<file path="config.mk">
export PLATFORM = asap7
export DESIGN_NAME = rsa_modexp_core_flat
export DESIGN_NICKNAME = d
export VERILOG_FILES = /design/src/rtl/rsa_pkg.sv /design/src/rtl/rsa_modexp_core_if.sv /design/src/rtl/rsa_modmul.sv /design/src/rtl/rsa_modexp_core.sv /design/src/flat_wrapper.sv
export SDC_FILE = /design/constraint.sdc
export NUM_CORES = 1
export LEC_CHECK = 0
export ABC_AREA = 1
export BUFFER_PORTS_ARGS = -buffer_cell BUFx2_ASAP7_75t_R
export CORE_AREA = 1 1 14.1 14.3
export CORNER = BC
export DETAILED_ROUTE_END_ITERATION = 10
export DIE_AREA = 0 0 15.1 15.3
export PLACE_DENSITY = 0.8
export SYNTH_ARGS = -nofsm -noshare
export SYNTH_HDL_FRONTEND = slang
export SYNTH_SLANG_ARGS = --single-unit
export TNS_END_PERCENT = 20
</file>
<file path="constraint.sdc">
# times in ps, capacitances in fF
create_clock -name clk -period 990 [get_ports clk]
set_input_delay 198 -clock clk [delete_from_list [all_inputs] [get_ports clk]]
set_output_delay 198 -clock clk [all_outputs]
set_load 10 [all_outputs]
</file>
<file path="src/rtl/rsa_pkg.sv">
// Shared RSA definitions: FSM states, default width, latency and datapath headroom.
// Used by the modular-exponentiation core and the key-generation multiplier path.
package rsa_pkg;

  localparam int RSA_W = 8;

  // Interleaved sums need two bits above the operand width (value < 2n + n)
  localparam int RSA_SUM_GUARD = 2;

  typedef enum logic [1:0] {
    ST_IDLE = 2'd0,
    ST_SQR  = 2'd1,
    ST_MUL  = 2'd2,
    ST_DONE = 2'd3
  } rsa_state_e;

  function automatic int rsa_latency(input int w);
    return 2 * w * w + 1;
  endfunction

  localparam int RSA_LATENCY = rsa_latency(RSA_W);

endpackage

</file>
<file path="src/rtl/rsa_modexp_core_if.sv">
// Request/response bundle for rsa_modexp_core; the err signal exists only
// when RSA_RANGE_CHECK_EN is defined.
interface rsa_modexp_core_if
  import rsa_pkg::*;
#(
  parameter int W = RSA_W
);
  logic         start;
  logic [W-1:0] msg;
  logic [W-1:0] exp;
  logic [W-1:0] modulus;
  logic         busy;
  logic         done;
  logic [W-1:0] result;
`ifdef RSA_RANGE_CHECK_EN
  logic         err;

  modport master (output start, msg, exp, modulus, input busy, done, result, err);
  modport slave  (input start, msg, exp, modulus, output busy, done, result, err);
`else
  modport master (output start, msg, exp, modulus, input busy, done, result);
  modport slave  (input start, msg, exp, modulus, output busy, done, result);
`endif
endinterface

</file>
<file path="src/rtl/rsa_modmul.sv">
// Interleaved shift-add modular multiplier: p = a*b mod n, one bit of b per cycle,
// MSB first. The first step runs on the start edge, so done rises W-1 cycles later.
module rsa_modmul
  import rsa_pkg::*;
#(
  parameter int W = RSA_W
) (
  input  logic         clk,
  input  logic         rst_n,
  input  logic         start,
  input  logic [W-1:0] a,
  input  logic [W-1:0] b,
  input  logic [W-1:0] n,
  output logic         done,
  output logic [W-1:0] p
);
  localparam int SW = W + RSA_SUM_GUARD;
  localparam int CW = $clog2(W + 1);

  logic [W-1:0]  p_reg, a_reg, b_reg, n_reg;
  logic [CW-1:0] cnt_reg;
  logic          done_reg;

  logic [W-1:0]  src_p, src_a, src_n, p_next;
  logic          src_bit;
  logic [SW-1:0] n_ext, dbl, red1, sum, red2;

  // On the start edge the step works on the fresh operands with a zero accumulator
  always_comb begin
    src_p   = start ? '0 : p_reg;
    src_a   = start ? a : a_reg;
    src_n   = start ? n : n_reg;
    src_bit = start ? b[W-1] : b_reg[W-1];
    n_ext   = SW'(src_n);
    dbl     = SW'(src_p) << 1;
    red1    = (dbl >= n_ext) ? dbl - n_ext : dbl;
    sum     = red1 + (src_bit ? SW'(src_a) : '0);
    red2    = (sum >= n_ext) ? sum - n_ext : sum;
    p_next  = W'(red2);
  end

  always_ff @(posedge clk or negedge rst_n) begin
    if (!rst_n) begin
      p_reg    <= '0;
      a_reg    <= '0;
      b_reg    <= '0;
      n_reg    <= '0;
      cnt_reg  <= '0;
      done_reg <= 1'b0;
    end else if (start) begin
      p_reg    <= p_next;
      a_reg    <= a;
      b_reg    <= b << 1;
      n_reg    <= n;
      cnt_reg  <= CW'(W - 1);
      done_reg <= (W == 1);
    end else if (cnt_reg != '0) begin
      p_reg    <= p_next;
      b_reg    <= b_reg << 1;
      cnt_reg  <= cnt_reg - CW'(1);
      done_reg <= (cnt_reg == CW'(1));
    end else begin
      done_reg <= 1'b0;
    end
  end

  assign done = done_reg;
  assign p    = p_reg;

endmodule

</file>
<file path="src/rtl/rsa_modexp_core.sv">
// Constant-time left-to-right square-and-multiply: result = msg^exp mod modulus.
// RSA_RANGE_CHECK_EN adds an err output and rejects msg>=modulus or modulus<2.
module rsa_modexp_core
  import rsa_pkg::*;
#(
  parameter int W = RSA_W
) (
  input  logic              clk,
  input  logic              rst_n,
  rsa_modexp_core_if.slave  bus
);
  localparam int BW = $clog2(W + 1);

  rsa_state_e    state_reg, state_next;
  logic [W-1:0]  acc_reg, msg_reg, exp_reg, n_reg, result_reg;
  logic [BW-1:0] bits_reg;

  logic          mm_start, mm_done;
  logic [W-1:0]  mm_a, mm_b, mm_n, mm_p, acc_new;

`ifdef RSA_RANGE_CHECK_EN
  logic          err_reg;
  logic          range_bad;
  assign range_bad = (bus.msg >= bus.modulus) || (bus.modulus < W'(2));
`endif

  rsa_modmul #(.W(W)) u_modmul (
    .clk   (clk),
    .rst_n (rst_n),
    .start (mm_start),
    .a     (mm_a),
    .b     (mm_b),
    .n     (mm_n),
    .done  (mm_done),
    .p     (mm_p)
  );

  always_ff @(posedge clk or negedge rst_n) begin
    if (!rst_n) state_reg <= ST_IDLE;
    else        state_reg <= state_next;
  end

  // The next product is launched on the same edge that retires the previous one,
  // so operands come straight from the multiplier output rather than acc_reg.
  always_comb begin
    state_next = state_reg;
    mm_start   = 1'b0;
    mm_a       = acc_reg;
    mm_b       = acc_reg;
    mm_n       = n_reg;
    acc_new    = exp_reg[W-1] ? mm_p : acc_reg;
    case (state_reg)
      ST_IDLE: begin
        if (bus.start) begin
          state_next = ST_SQR;
          mm_start   = 1'b1;
          mm_a       = W'(1);
          mm_b       = W'(1);
          mm_n       = bus.modulus;
`ifdef RSA_RANGE_CHECK_EN
          if (range_bad) begin
            state_next = ST_DONE;
            mm_start   = 1'b0;
          end
`endif
        end
      end
      ST_SQR: begin
        if (mm_done) begin
          state_next = ST_MUL;
          mm_start   = 1'b1;
          mm_a       = mm_p;
          mm_b       = msg_reg;
        end
      end
      ST_MUL: begin
        if (mm_done) begin
          if (bits_reg == BW'(1)) begin
            state_next = ST_DONE;
          end else begin
            state_next = ST_SQR;
            mm_start   = 1'b1;
            mm_a       = acc_new;
            mm_b       = acc_new;
          end
        end
      end
      ST_DONE: state_next = ST_IDLE;
      default: state_next = ST_IDLE;
    endcase
  end

  always_ff @(posedge clk or negedge rst_n) begin
    if (!rst_n) begin
      acc_reg    <= '0;
      msg_reg    <= '0;
      exp_reg    <= '0;
      n_reg      <= '0;
      result_reg <= '0;
      bits_reg   <= '0;
`ifdef RSA_RANGE_CHECK_EN
      err_reg    <= 1'b0;
`endif
    end else begin
      case (state_reg)
        ST_IDLE: begin
          if (bus.start) begin
            acc_reg  <= W'(1);
            msg_reg  <= bus.msg;
            exp_reg  <= bus.exp;
            n_reg    <= bus.modulus;
            bits_reg <= BW'(W);
`ifdef RSA_RANGE_CHECK_EN
            err_reg  <= range_bad;
            if (range_bad) result_reg <= '0;
`endif
          end
        end
        ST_SQR: begin
          if (mm_done) acc_reg <= mm_p;
        end
        ST_MUL: begin
          // Product is always computed; it is kept only when the exponent bit is set
          if (mm_done) begin
            acc_reg  <= acc_new;
            exp_reg  <= exp_reg << 1;
            bits_reg <= bits_reg - BW'(1);
            if (bits_reg == BW'(1)) result_reg <= acc_new;
          end
        end
        default: ;
      endcase
    end
  end

  assign bus.busy   = (state_reg != ST_IDLE);
  assign bus.done   = (state_reg == ST_DONE);
  assign bus.result = result_reg;
`ifdef RSA_RANGE_CHECK_EN
  assign bus.err    = err_reg;
`endif

endmodule

</file>
<file path="src/flat_wrapper.sv">
// flat-port wrapper written by rule: the top's interface ports become plain ports
module rsa_modexp_core_flat import rsa_pkg::*;
#(
  parameter int W = RSA_W
)
  (clk, rst_n, bus_start, bus_msg, bus_exp, bus_modulus, bus_busy, bus_done, bus_result);
  rsa_modexp_core_if #(.W(W)) bus_i ();
  input  logic clk;
  input  logic rst_n;
  input wire logic [$bits(bus_i.start)-1:0] bus_start;
  input wire logic [$bits(bus_i.msg)-1:0] bus_msg;
  input wire logic [$bits(bus_i.exp)-1:0] bus_exp;
  input wire logic [$bits(bus_i.modulus)-1:0] bus_modulus;
  output wire logic [$bits(bus_i.busy)-1:0] bus_busy;
  output wire logic [$bits(bus_i.done)-1:0] bus_done;
  output wire logic [$bits(bus_i.result)-1:0] bus_result;
  assign bus_i.start = bus_start;
  assign bus_i.msg = bus_msg;
  assign bus_i.exp = bus_exp;
  assign bus_i.modulus = bus_modulus;
  assign bus_busy = bus_i.busy;
  assign bus_done = bus_i.done;
  assign bus_result = bus_i.result;
  rsa_modexp_core #(.W(W)) u_core (.clk(clk), .rst_n(rst_n), .bus(bus_i));
endmodule
</file>
==> results of run 1 <==
## final cells by class
type | count | area, sq um | share of cell area, %
inverter | 123 | 5.511 | 5.013
multi-input combinational | 583 | 62.48 | 56.83
sequential | 82 | 31.08 | 28.28
tap | 96 | 2.799 | 2.546
clock inverter | 5 | 0.4374 | 0.3979
tie | 82 | 3.587 | 3.263
clock buffer | 10 | 1.152 | 1.048
timing repair buffer | 39 | 2.887 | 2.626
## path summary, 6_finish.rpt
kind                                                    start                            endpoint  slack, ps  depth (start not counted)
setup / recovery                                    bus_start    u_core.u_modmul.p[0]$_DFFE_PN0P_        121                         29
hold / removal             u_core.u_modmul.a_reg[3]$_DFF_PN0_  u_core.u_modmul.a_reg[3]$_DFF_PN0_         38                          1
setup reg to reg              u_core.state_reg[0]$_DFFE_PN0P_    u_core.u_modmul.p[0]$_DFFE_PN0P_        188                         28
hold reg to reg            u_core.u_modmul.a_reg[3]$_DFF_PN0_  u_core.u_modmul.a_reg[3]$_DFF_PN0_         38                          1
max in group asynchronous                               rst_n       u_core.msg_reg[3]$_DFFE_PN0P_        738                          2
min in group asynchronous                               rst_n  u_core.u_modmul.n_reg[4]$_DFF_PN0_        157                          1
## cell usage after synthesis (2+ instances only)
cell type / number
NAND3x1_ASAP7_75t_R: 18
AOI21x1_ASAP7_75t_R: 58
BUFx4f_ASAP7_75t_R: 2
AOI22x1_ASAP7_75t_R: 9
INVx1_ASAP7_75t_R: 118
OAI22x1_ASAP7_75t_R: 9
FAx1_ASAP7_75t_R: 4
OA211x2_ASAP7_75t_R: 2
XOR2x2_ASAP7_75t_R: 18
DFFASRHQNx1_ASAP7_75t_R: 82
INVx3_ASAP7_75t_R: 4
AND4x1_ASAP7_75t_R: 3
AND2x2_ASAP7_75t_R: 14
OA21x2_ASAP7_75t_R: 22
OR4x1_ASAP7_75t_R: 3
BUFx6f_ASAP7_75t_R: 4
NOR3x1_ASAP7_75t_R: 6
NAND2x1_ASAP7_75t_R: 99
NAND2x2_ASAP7_75t_R: 9
AO22x1_ASAP7_75t_R: 12
AND3x1_ASAP7_75t_R: 13
XNOR2x2_ASAP7_75t_R: 4
AO21x1_ASAP7_75t_R: 75
NOR2x1_ASAP7_75t_R: 109
BUFx2_ASAP7_75t_R: 15
OAI21x1_ASAP7_75t_R: 78
AO32x1_ASAP7_75t_R: 4
NOR2x2_ASAP7_75t_R: 9
## logic make-up after synthesis
| family | count (synthesis) |
|---|---|
| and+or+nand+nor | 287 |
| xor gates and xnor gates | 22 |
| AOI/OAI and AO/OA | 269 |
| buffers and inverters | 145 |
| adders and majority gates | 5 |
| DFF | 82 |
| other | 1 |
## routing by layer
layer	vias up	GRT usage [%]	share of wire [%]
M1	2780	-	-
M2	3925	28.01	36
M3	488	21.36	48
M4	36	2.446	14
M5	0	1.966	1.7
M6	0	0	0
M7	-	0	0
## worst register-to-register path: cells and delay by family, from the launching register on
kind                       cells  stage delay [ps]
and+or+nand+nor               12              373
AOI/OAI and AO/OA             11              211
DFF                            1               91
buffers and inverters          4               72
adders and majority gates      1               49
## metrics by stage
step | std cells | util [%] | worst slack (ps) | instance area, sq um | hold slack, ps
3_3_place_gp | 1005 | 63.97 | 95.87 | 108.3 | 37.37
4_1_cts | 1020 | 64.91 | 134.5 | 109.9 | 37.84
2_1_floorplan | 892 | - | 250.9 | 104.7 | 36.51
6_report | 1020 | 64.91 | 121.2 | 109.9 | 37.83
3_5_place_dp | 1005 | 63.97 | 85.87 | 108.3 | 37.77
5_1_grt | 1020 | 64.91 | 103.5 | 109.9 | 38.93
==> flow_summary.toml, run 1 <==
[timing]
timing_max_transition_violations_final = 0
totalNegativeSetupSlack_ps = 0
max_clock_freq_mhz = 1151
final.min_clock_period_ps = 868.8
timing_hold_violations_final = 0
worst_pin_slew_ps = 154.7
final_min_period_over_clock_period_pct = 87.76
clock_skew_ps = 5.342
slew_headroom_pct = 51.65
report.final.setup_viol = 0
setup_repair_after_global_routing_missed_its_margin = "false"

[place]
dpl_wire_length_mm = 1.607
numPortBuffers = 36
gp_routability_congestion = 0.5884

[logic_synthesis]
yosys-top-cells-area = "DFFASRHQNx1_ASAP7_75t_R, NOR2x1_ASAP7_75t_R, OAI21x1_ASAP7_75t_R"
synthesized_area_fraction_occupied_by_and_or_nand_nor_cells_pct = 28.12
synthCells = 811
synthesis.area_per_instance_sq_um = 0.1247
synth-compound-area-share_pct = 29.24
yosys_most_used_dff = "DFFASRHQNx1_ASAP7_75t_R"
ys_seq_area_share_pct = 30.74
netlist_area_sq_um = 101.1
async_reset_ff_share_pct = 100.0
netlist.top_cell.by_area = "DFFASRHQNx1_ASAP7_75t_R"
synth_comb_area_leader = "compound AO/OA/AOI/OAI gates"
yosysUniqueCellTypes = 36
synth.ff_latch_count = 82
synth.top_cell.area_share_pct = 30.74
synth-warning-count = 1
yosys.area_share.adder_pct = 0.9373
synth_xor_area_share_pct = 3.490

[worst_setup_path]
slowest_cell_on_crit_path = "NAND2x2_ASAP7_75t_R"
worst-setup-path-type = "primary input to flip-flop"
cp-start-kind = "primary input"
cell_type_group_with_the_largest_total_delay_on_the_critical_path = "simple AND/OR/NAND/NOR gates"
worst_setup_path_end_kind = "flip-flop"
crit_arrival_ps = 911
worst-endpoint-required_ps = 1032
worstPathMaxFanout = 27
critical_path_buf_inv_count = 6
timing.critical_path.mode_cell = "AOI21x1_ASAP7_75t_R"
cp_slowest_stage_delay_ps = 62

[route]
detail_route.drc_violations = 0
antenna_violating_nets_post_route = 0
post_drt_wl_per_cell_um = 1.973
viasPerCell = 7.087
route.final.wire_length_mm = 2.012
firstDrtPassIters = 4
wl_m3_um = 964
drt_iter0_markers = 145
vias_post_dr = 7229
dr_wl_m4_um = 281
route.layer.m2.wl_um = 732

[global_route]
largest_net_degree_at_the_start_of_global_routing = 59
grt_pass1_vias = 6479
grt_overflow = 0
grt_first_pass_wirelength_mm = 3.239
grt_usage_pct = 11.02

[clock_tree]
max-clock-path-buffers = 2
post_cts_resized = 0
cts_root_buffer = "BUFx4_ASAP7_75t_R"
numClockSinks = 82
cts-buffers-inserted = 9
ctsHoldBuffers = 0
clk_pin_slew_worst_paths_ps = 20
clk-insertion-delay-late_ps = 51
post_cts_setup_repair_bufs = 0
cts-htree-levels = 3
cts_tree = "built"

[die]
rows = 48
floorplan.initialDensity_pct = 59.70
floorplan.core_area_sq_um = 169.4
fp.dieArea_sq_um = 231.0
die_height_um = 15.30
floorplan.die.width_um = 15.10
num_io_pins = 37

[layout]
final_layout_size_suffix_gt1_share_pct = 15.15
nFillCells = 979
area_growth_syn_to_layout_pct = 8.724
most-common-layout-cells = "INVx1_ASAP7_75t_R, NOR2x1_ASAP7_75t_R, NAND2x1_ASAP7_75t_R"
num-nets-final = 951
antenna_cells = 0
layout_commonest_cell = "INVx1_ASAP7_75t_R"

[min_path]
hp-class = "flip-flop to flip-flop"

[status]
run_status = "completed"

[job]
drv_cap = 0
Power of run 1 is not shown: default switching activity piles up to over one toggle a cycle in this logic, so the estimate is an artifact.
==> inputs of run 2 (changes only) <==
--- a/config.mk
+++ b/config.mk
@@ -12,6 +12,7 @@
 export DETAILED_ROUTE_END_ITERATION = 10
 export DIE_AREA = 0 0 15.1 15.3
 export PLACE_DENSITY = 0.8
+export RECOVER_POWER = 100
 export SYNTH_ARGS = -nofsm -noshare
 export SYNTH_HDL_FRONTEND = slang
 export SYNTH_SLANG_ARGS = --single-unit
==> run 2 against run 1 <==
  * Utilization down 0.23 points
  * Wire length about the same
  * Clock-buffer cell count unchanged
  * Highest routed layer unchanged
  * Setup slack worse by 42 ps
  * Final area down 0.36%
==> flow_summary.toml, run 2 (same netlist as run 1, synthesis figures left out) <==
[clock_tree]
cts_root_buffer = "BUFx4_ASAP7_75t_R"
numClockSinks = 82
cts-htree-levels = 3
max-clock-path-buffers = 2
clk_pin_slew_worst_paths_ps = 20
clk-insertion-delay-late_ps = 51
ctsHoldBuffers = 0
cts_tree = "built"
post_cts_setup_repair_bufs = 0
cts-buffers-inserted = 9
post_cts_resized = 0

[layout]
most-common-layout-cells = "INVx1_ASAP7_75t_R, NOR2x1_ASAP7_75t_R, NAND2x1_ASAP7_75t_R"
area_growth_syn_to_layout_pct = 8.335
num-nets-final = 951
final_core_util_pct = 64.68
antenna_cells = 0
layout_commonest_cell = "INVx1_ASAP7_75t_R"
final_layout_size_suffix_gt1_share_pct = 14.61

[route]
wl_m3_um = 968
viasPerCell = 7.129
vias_post_dr = 7272
route.final.wire_length_mm = 2.014
drt_iter0_markers = 155
firstDrtPassIters = 6
route.layer.m2.wl_um = 727
antenna_violating_nets_post_route = 0
post_drt_wl_per_cell_um = 1.975
dr_wl_m4_um = 284
detail_route.drc_violations = 0

[worst_setup_path]
worst-endpoint-required_ps = 1033
timing.critical_path.mode_cell = "AOI21x1_ASAP7_75t_R"
cp_slowest_stage_delay_ps = 74
worstPathMaxFanout = 27
worst_setup_path_end_kind = "flip-flop"
worst-setup-path-type = "primary input to flip-flop"
slowest_cell_on_crit_path = "NOR2x1_ASAP7_75t_R"
cp-start-kind = "primary input"
crit_arrival_ps = 953

[timing]
final.setup.worst_slack_ps = 79.26
setup_repair_after_global_routing_missed_its_margin = "false"
report.final.setup_viol = 0
totalNegativeSetupSlack_ps = 0
max_clock_freq_mhz = 1098
clock_skew_ps = 5.416
timing_hold_violations_final = 0
timing_max_transition_violations_final = 0
slew_headroom_pct = 34.60
final_min_period_over_clock_period_pct = 91.99
worst_pin_slew_ps = 209.3
final.min_clock_period_ps = 910.7

[global_route]
grt_pass1_vias = 6479
largest_net_degree_at_the_start_of_global_routing = 59
grt_overflow = 0
grt_usage_pct = 11.02
grt_first_pass_wirelength_mm = 3.239

[status]
run_status = "completed"

[die]
rows = 48
floorplan.initialDensity_pct = 59.70
floorplan.core_area_sq_um = 169.4
num_io_pins = 37
die_height_um = 15.30
floorplan.die.width_um = 15.10
fp.dieArea_sq_um = 231.0

[job]
drv_cap = 0

[place]
dp_slack_ps = 85.87
numPortBuffers = 36
dpl_wire_length_mm = 1.607
gp_routability_congestion = 0.5884

[min_path]
hp-class = "flip-flop to flip-flop"
## run 2: cell count changes in the layout (fill, tap and decap cells not counted), moves of 2 or more
cell	delta
NAND2x2_ASAP7_75t_R	-3
BUFx3_ASAP7_75t_R	-2
NAND2x1_ASAP7_75t_R	+3
BUFx2_ASAP7_75t_R	+2
## run 2: per-stage QoR
stage / instances / hold WS, ps / instance area, sq um
2_1_floorplan: 892 / 36.51 / 104.7
3_3_place_gp: 1005 / 37.37 / 108.3
3_5_place_dp: 1005 / 37.77 / 108.3
4_1_cts: 1020 / 37.84 / 109.9
5_1_grt: 1020 / 38.93 / 109.5
6_report: 1020 / 37.85 / 109.5
## run 2: worst paths after layout
path,slack (ps),endpoint,cells after the start,start
worst min-delay path,38,u_core.u_modmul.a_reg[3]$_DFF_PN0_,1,u_core.u_modmul.a_reg[3]$_DFF_PN0_
worst max register to register,135,u_core.u_modmul.p[0]$_DFFE_PN0P_,28,u_core.state_reg[0]$_DFFE_PN0P_
min in group asynchronous,157,u_core.u_modmul.n_reg[4]$_DFF_PN0_,1,rst_n
worst max-delay path,79,u_core.u_modmul.p[0]$_DFFE_PN0P_,29,bus_start
max in group asynchronous,714,u_core.msg_reg[3]$_DFFE_PN0P_,2,rst_n
worst min register to register,38,u_core.u_modmul.a_reg[3]$_DFF_PN0_,1,u_core.u_modmul.a_reg[3]$_DFF_PN0_
## run 2: worst max-delay path: cells and delay by family
kind / cells / cell delay (ps)
adders and majority gates: 1 / 49
AOI/OAI and AO/OA: 11 / 210
and+or+nand+nor: 11 / 361
buffers and inverters: 6 / 112
## run 2: final cells by class
| type | count | area [sq um] |
|---|---|---|
| multi-input cells | 583 | 62.11 |
| fillers | 984 | 59.82 |
| flip-flops and latches | 82 | 31.08 |
| inverters | 123 | 5.511 |
| tie cells | 82 | 3.587 |
| repair buffers | 39 | 2.858 |
| well taps | 96 | 2.799 |
| clock buffers | 10 | 1.152 |
| clock inverters | 5 | 0.4374 |
## run 2: per-layer routing
layer,track usage [%],vias to the layer above,share of wire [%]
M1,-,2781,-
M2,28.01,3941,36
M3,21.36,515,48
M4,2.446,35,14
M5,1.966,0,1.6
M6,0,0,0
M7,0,-,0
Power of run 2 is left out for the same reason.
==> inputs of run 3 (changes only) <==
--- a/config.mk
+++ b/config.mk
@@ -6,13 +6,14 @@
 export NUM_CORES = 1
 export LEC_CHECK = 0
 export ABC_AREA = 1
-export BUFFER_PORTS_ARGS = -buffer_cell BUFx2_ASAP7_75t_R
+export BUFFER_PORTS_ARGS = -buffer_cell BUFx3_ASAP7_75t_R
 export CORE_AREA = 1 1 14.1 14.3
 export CORNER = BC
+export CTS_CLUSTER_SIZE = 20
 export DETAILED_ROUTE_END_ITERATION = 10
 export DIE_AREA = 0 0 15.1 15.3
 export PLACE_DENSITY = 0.8
-export RECOVER_POWER = 100
+export RECOVER_POWER = 25
 export SYNTH_ARGS = -nofsm -noshare
 export SYNTH_HDL_FRONTEND = slang
 export SYNTH_SLANG_ARGS = --single-unit
==> run 3 against run 2 <==
  * Via count down 0.37%
  * Final area up 1.2%
  * Global-route usage about the same
  * Sequential share of layout area down 0.34 points
  * Die area unchanged
  * First-iteration DRC count up 23%
  * Clock skew down 1.5 ps
  * Non-clock buffer count down 1
  * Wire length up 0.25%
  * Critical path depth unchanged
  * Final cell count unchanged
  * Critical endpoint unchanged
==> flow_summary.toml, run 3 (same netlist as run 1, synthesis figures left out) <==
[min_path]
min_from = "u_core.u_modmul.a_reg[3]$_DFF_PN0_"
hold_path_depth = 1
hold-path-endpoint = "u_core.u_modmul.a_reg[3]$_DFF_PN0_"
hp-class = "flip-flop to flip-flop"

[timing]
final_min_period_over_clock_period_pct = 86.96
totalNegativeSetupSlack_ps = 0
worst_pin_slew_ps = 301.8
timing_max_transition_violations_final = 0
slew_headroom_pct = 5.689
worst_hold_margin_ps = 37.80
setup_repair_after_global_routing_missed_its_margin = "false"
report.final.setup_viol = 0
max_clock_freq_mhz = 1162
final.min_clock_period_ps = 860.9
clock_skew_ps = 3.913
timing_hold_violations_final = 0

[global_route]
grt_first_pass_wirelength_mm = 3.245
m3_usage_pct = 21.31
global_route.usage.m4_pct = 2.052
grt_pass1_vias = 6505
largest_net_degree_at_the_start_of_global_routing = 83
globalRoute.busiestLayer = "M2"
grt_util_m2_pct = 28.17
grt_overflow = 0
grt_usage_pct = 11.03

[clock_tree]
post_cts_resized = 0
cts-buffers-inserted = 9
clk_pin_slew_worst_paths_ps = 20
cts-htree-levels = 3
max-clock-path-buffers = 2
cts_tree = "built"
ctsHoldBuffers = 0
numClockSinks = 82
cts_root_buffer = "BUFx4_ASAP7_75t_R"
post_cts_setup_repair_bufs = 0
clk-insertion-delay-late_ps = 50

[worst_setup_path]
r2r_cells = 28
worst-endpoint-required_ps = 1033
cp_slowest_stage_delay_ps = 63
timing.critical_path.mode_cell = "AOI21x1_ASAP7_75t_R"
regToRegStartpoint = "u_core.state_reg[0]$_DFFE_PN0P_"
crit_arrival_ps = 904
worstPathMaxFanout = 27
worst_setup_path_end_kind = "flip-flop"
slowest_cell_on_crit_path = "NAND2x2_ASAP7_75t_R"
r2r-end = "u_core.u_modmul.p[0]$_DFFE_PN0P_"
cp-start-kind = "primary input"
minimum_setup_slack_among_reg_to_reg_paths_ps = 193
worst-setup-path-type = "primary input to flip-flop"

[die]
floorplan.die.width_um = 15.10
floorplan.initialDensity_pct = 59.70
rows = 48
floorplan.core_area_sq_um = 169.4
fp.dieArea_sq_um = 231.0
die_height_um = 15.30
num_io_pins = 37

[layout]
area_growth_syn_to_layout_pct = 9.647
antenna_cells = 0
final_layout_size_suffix_gt1_share_pct = 15.15
most-common-layout-cells = "INVx1_ASAP7_75t_R, NOR2x1_ASAP7_75t_R, NAND2x1_ASAP7_75t_R"
num-nets-final = 950
layout_commonest_cell = "INVx1_ASAP7_75t_R"
design_area_final_sq_um = 110.9
nFillCells = 963

[place]
dpl_cell_area_sq_um = 108.8
numPortBuffers = 36
gp_routability_congestion = 0.5869
dpl_wire_length_mm = 1.595

[route]
antenna_violating_nets_post_route = 0
post_drt_wl_per_cell_um = 1.979
vias_post_dr = 7245
firstDrtPassIters = 4
route.final.wire_length_mm = 2.019
drt_iter0_markers = 190
detail_route.drc_violations = 0
viasPerCell = 7.103

[status]
run_status = "completed"

[job]
drv_cap = 0
run 3: cell count changes in the layout (fill, tap and decap cells not counted), sizes merged:
| cell | previous run | this run |
|---|---|---|
| INV | 128 | 127 |
| CKINVDC | 0 | 1 |
run 3: how the worst max path moves through the flow:
stage,cells past startpoint,slack [ps],start,to
6_report,29,129,bus_start,u_core.u_modmul.p[0]$_DFFE_PN0P_
5_1_grt,29,100,bus_start,u_core.u_modmul.p[0]$_DFFE_PN0P_
4_1_cts,29,138,bus_start,u_core.u_modmul.p[0]$_DFFE_PN0P_
3_5_place_dp,28,90,bus_start,u_core.u_modmul.p[1]$_DFFE_PN0P_
3_3_place_gp,28,100,bus_start,u_core.u_modmul.p[1]$_DFFE_PN0P_
2_1_floorplan,28,251,bus_start,u_core.u_modmul.p[4]$_DFFE_PN0P_
run 3: final cells by class:
| type | instances | area, sq um | share of cell area, % |
|---|---|---|---|
| Timing Repair Buffer | 38 | 3.310 | 2.985 |
| Inverter | 123 | 5.511 | 4.971 |
| Sequential cell | 82 | 31.08 | 28.04 |
| Tie cell | 82 | 3.587 | 3.235 |
| Multi-Input combinational cell | 583 | 62.48 | 56.35 |
| Tap cell | 96 | 2.799 | 2.525 |
| Clock buffer | 11 | 1.385 | 1.249 |
| Clock inverter | 5 | 0.7144 | 0.6444 |
run 3: critical path: cells and delay by family:
family	cells	cell delay [ps]
and+or+nand+nor	11	312
AOI/OAI and AO/OA	11	211
buffers and inverters	6	113
adders and majority gates	1	48
run 3: metrics by stage:
step           utilization, %  setup slack, ps  instances
6_report                65.46            129.1       1020
5_1_grt                 65.46            100.0       1020
4_1_cts                 65.47            137.8       1020
3_5_place_dp            64.23            89.68       1004
3_3_place_gp            64.23            99.82       1004
2_1_floorplan               -            250.9        892
run 3: per-layer routing:
metal | vias to the layer above | wire [um] | share of wire (%)
M4 | 35 | 277 | 14
M1 | 2779 | - | -
M7 | - | 0 | 0
M2 | 3946 | 739 | 37
M5 | 0 | 42 | 2.1
M6 | 0 | 0 | 0
M3 | 485 | 959 | 47
Power of run 3 is left out for the same reason.
